`src/rtl/timer_counter.sv`:
```
// Down-counting bus timer: CTRL/PRESET/COUNT register file with a one-shot or
// periodic interrupt. Synchronous active-low reset, all state on posedge clk.
//
//  state | meaning
//  ------+----------------------------------------------------------
//  IDLE  | waiting for CTRL.Enable
//  LOAD  | COUNT <= PRESET
//  CNT   | decrement COUNT each cycle until it reaches 0
//  INT   | terminal count: raise irq_flag, then reload or stop
module timer_counter (
    input  logic        clk,
    input  logic        reset,
    input  logic [1:0]  addr,
    input  logic        we,
    input  logic [31:0] wdata,
    output logic [31:0] rdata,
    output logic        irq
);

    localparam logic [1:0] ST_IDLE = 2'd0;
    localparam logic [1:0] ST_LOAD = 2'd1;
    localparam logic [1:0] ST_CNT  = 2'd2;
    localparam logic [1:0] ST_INT  = 2'd3;

    localparam logic [1:0] A_CTRL   = 2'd0;
    localparam logic [1:0] A_PRESET = 2'd1;
    localparam logic [1:0] A_COUNT  = 2'd2;

    localparam logic [1:0] MODE_PERIODIC = 2'd1;

    logic [1:0]  state;
    logic [3:0]  ctrl;
    logic [31:0] preset;
    logic [31:0] count;
    logic        irq_flag;

    logic        ctrl_en;
    logic [1:0]  ctrl_mode;
    logic        ctrl_im;
    logic        wr_ctrl;
    logic        wr_preset;

    assign ctrl_en   = ctrl[0];
    assign ctrl_mode = ctrl[2:1];
    assign ctrl_im   = ctrl[3];

    assign wr_ctrl   = we && (addr == A_CTRL);
    assign wr_preset = we && (addr == A_PRESET);

    always_comb begin
        rdata = 32'd0;
        case (addr)
            A_CTRL:   rdata = {28'd0, ctrl};
            A_PRESET: rdata = preset;
            A_COUNT:  rdata = count;
            default:  rdata = 32'd0;
        endcase
    end

    assign irq = ctrl_im & irq_flag;

    // CPU writes are applied after the FSM updates so that a CTRL write on the
    // same edge as the hardware Enable clear takes precedence.
    always_ff @(posedge clk) begin
        if (!reset) begin
            state    <= ST_IDLE;
            ctrl     <= 4'd0;
            preset   <= 32'd0;
            count    <= 32'd0;
            irq_flag <= 1'b0;
        end else begin
            case (state)
                ST_IDLE: begin
                    if (ctrl_en) begin
                        state <= ST_LOAD;
                    end
                end
                ST_LOAD: begin
                    count <= preset;
                    state <= ST_CNT;
                end
                ST_CNT: begin
                    if (!ctrl_en) begin
                        state <= ST_IDLE;
                    end else if (count <= 32'd1) begin
                        count    <= 32'd0;
                        irq_flag <= 1'b1;
                        state    <= ST_INT;
                    end else begin
                        count <= count - 32'd1;
                    end
                end
                ST_INT: begin
                    if (ctrl_mode == MODE_PERIODIC) begin
                        irq_flag <= 1'b0;
                        state    <= ST_LOAD;
                    end else begin
                        ctrl[0] <= 1'b0;
                        state   <= ST_IDLE;
                    end
                end
                default: state <= ST_IDLE;
            endcase

            if (wr_ctrl) begin
                ctrl     <= wdata[3:0];
                irq_flag <= 1'b0;
            end
            if (wr_preset) begin
                preset <= wdata;
            end
        end
    end

endmodule

```
`config.mk`:
```
export PLATFORM = ihp-sg13g2
export DESIGN_NAME = timer_counter
export DESIGN_NICKNAME = d
export VERILOG_FILES = /design/src/rtl/timer_counter.sv
export SDC_FILE = /design/constraint.sdc
export NUM_CORES = 1
export LEC_CHECK = 0
export ABC_AREA = 1
export BUFFER_PORTS_ARGS = -buffer_cell sg13g2_buf_4
export CAP_MARGIN = 30
export CORE_MARGIN = 20
export CORE_UTILIZATION = 50
export CTS_CLUSTER_SIZE = 4
export DETAILED_ROUTE_END_ITERATION = 7
export PLACE_DENSITY = 0.72
export SLEW_MARGIN = 15
export SYNTH_ARGS = -nofsm -noshare
export SYNTH_HDL_FRONTEND = slang
export SYNTH_SLANG_ARGS = --single-unit
```
`constraint.sdc`:
```
create_clock -name clk -period 2.7 [get_ports clk]
set_clock_uncertainty 0.1 [all_clocks]
set_input_delay 0.54 -clock clk [delete_from_list [all_inputs] [get_ports clk]]
set_output_delay 0.54 -clock clk [all_outputs]
set_load 0.01 [all_outputs]
```
==> out/results.ini <==
[final_layout]
final_nets=790
area_growth_pct=25.6
n_antenna_cell=0
fill_cells=813
fin_util=0.645
drive_above_1_share=0.129

[setup_path]
critPathArrivalTime_ps=1440
path_cells=buf_4 -> inv_1 -> nor2_1 -> inv_1 -> buf_2 -> buf_1 -> o21ai_1 -> buf_4
start_kind=primary input
r2r_end=count[28]
critical_path_class=in2out
crit_path_end_kind=output port
rrSetupSlack_ps=930
slowest_stage=buf_2
timing.rr.start=count[13]
startpoint=addr[1]
endpoint=rdata[16]
critPathMaxFanout=8
crit_required_ps=2060
reg2reg_depth=13
cp_slowest_stage_delay_ps=160

[synthesis]
synth_area_per_cell_um2=13.2
synth_top_flop_cell=dfrbpq_1
seq_area_frac_synth=0.452
netlist.top_cell.by_area=dfrbpq_1
ys_warn_count=1
synth_seq_cells=71
synthTopCellsByCount=nand2_1 (108), o21ai_1 (107), a21oi_1 (104)
synth.most_common_cell=nand2_1
synthTopCellsByArea=dfrbpq_1 (45%), o21ai_1 (13%), a21oi_1 (12%)
synth_cell_types=27
netlist_instances=584
netlist.area_leader.share=0.452
synthesis.area_um2=7700

[timing]
tightest_slew_ps=407
fin_crit_sh=0.771
relSlewSlack=0.838
finalCriticalPeriod_ps=2080
rsz0062_at_grt=false
setup_tns_ps=0
final_max_slew_viol_count=0
hold_violations=0
fmax_mhz=480
setup_viol=0
drv_fanout=1

[floorplan]
num_tap_cells=0
die-area_um2=26900
die_y_um=164
die_w_um=164
start_util=0.514
io_pins=70
design.core.area_um2=15000
rows=32

[placement]
place_congestion=0.489
hpwl_um=12700
portBuffers=69

[pwr]
p_per_area_nw_per_um2=264
p_leak_nw=379
peakVddDrop_mv=4.24

[global_routing]
antenna_found_initial=0
grt_max_degree=17
grt_pass1_vias=4142
grt_use_total=0.0831
gr-total-overflow=0
grt_pass1_wl_um=26000

[clocking]
h-tree-depth=4
postCtsSetupBuffers=0
cts-resized-gates=0
cts_sinks=71
cts-buffers-inserted=17
cts_tree=built
worstSkewPairLatency_ps=330
root_buffer=buf_4
cts_buffer_depth=2
clk_pin_slew_ps=30
ctsHoldBuffers=0

[drt]
first_pass_iters=4
totalWireLength_um=16200
post_drt_via_cell_ratio=5.49
drt_iter0_drc=255
ant_nets=0
drc=0
vias=4170
wl_per_cell_um=21.3

[run_status]
outcome=complete, but fails checks
violations=fanout limit

[run]
maxCapViolations=0

[worst_hold_path]
hp-class=reg2reg
hold_start=irq_flag

==> cells by family (layout without fill, tap and decap cells) <==
kind of cell              after synthesis  after routing  synth area share
xor gates and xnor gates               11             11            0.0207
and+or+nand+nor                       167            167             0.170
other                                   1             71          0.000943
buffers and inverters                 120            226             0.103
DFF                                    71             71             0.452
AOI/OAI and AO/OA                     214            214             0.254
==> how the worst min path moves through the flow <==
stage,cells past startpoint,end,slack (ps)
after floorplan,2,irq_flag,160
after global placement,2,irq_flag,180
after detailed placement,2,irq_flag,190
after CTS,2,irq_flag,200
after global routing,2,irq_flag,220
final,2,irq_flag,190
==> metal layers <==
layer,vias up,track usage,routed length [um]
Metal4,0,0.000171,585
Metal5,-,0,0
Metal2,1831,0.219,8780
Metal3,98,0.125,6790
Metal1,2241,-,-
==> worst max-delay path: cells and delay by family <==
kind	cells	cell delay [ps]
buffers and inverters	6	700
AOI/OAI and AO/OA	1	120
and+or+nand+nor	1	80
==> flip-flops by register name, indices dropped and copies added (netlist names) <==
signal and count:
count 32, preset 32, ctrl 4, state 2, irq_flag 1
==> layout by cell type, fill, tap and decap left out, types with 2 or more instances in the layout <==
master / synthesis / final
a21oi_1: 104 / 104
nor3_2: 2 / 2
nand3_1: 14 / 14
nand2_2: 2 / 2
xnor2_1: 11 / 11
dfrbpq_1: 71 / 71
nor2b_1: 3 / 3
nor3_1: 4 / 4
inv_2: 3 / 3
nand4_1: 2 / 2
tiehi: 1 / 71
buf_2: 1 / 2
buf_1: 30 / 46
nor2_1: 27 / 27
buf_4: 4 / 70
buf_8: 2 / 16
o21ai_1: 107 / 107
nand2_1: 108 / 108
inv_1: 80 / 89
==> metrics by stage <==
stage	instances	worst slack (ps)	total power, mW	hold WS (ps)	area (um2)
floorplan	654	922	1.71	165	8210
global placement	734	607	1.80	185	9230
detailed placement	734	602	1.81	189	9230
CTS	760	596	2.57	201	9670
global route	760	516	2.65	216	9670
finish	760	617	2.56	194	9670
==> power breakdown <==
group / internal, mW / switching [mW]
registers: 1.48 / 0.0247
logic: 0.119 / 0.181
clock network: 0.456 / 0.301
total: 2.05 / 0.506
==> final cells by class <==
type	instances	area, um2	area share
Sequential cell	71	3480	0.360
Clock inverter	9	49.0	0.00507
Tie cell	71	515	0.0533
Timing Repair Buffer	117	1350	0.140
Inverter	83	457	0.0473
Multi-Input combinational cell	392	3420	0.354
Clock buffer	17	392	0.0405
Note: power is estimated with default switching activity, not from simulation.
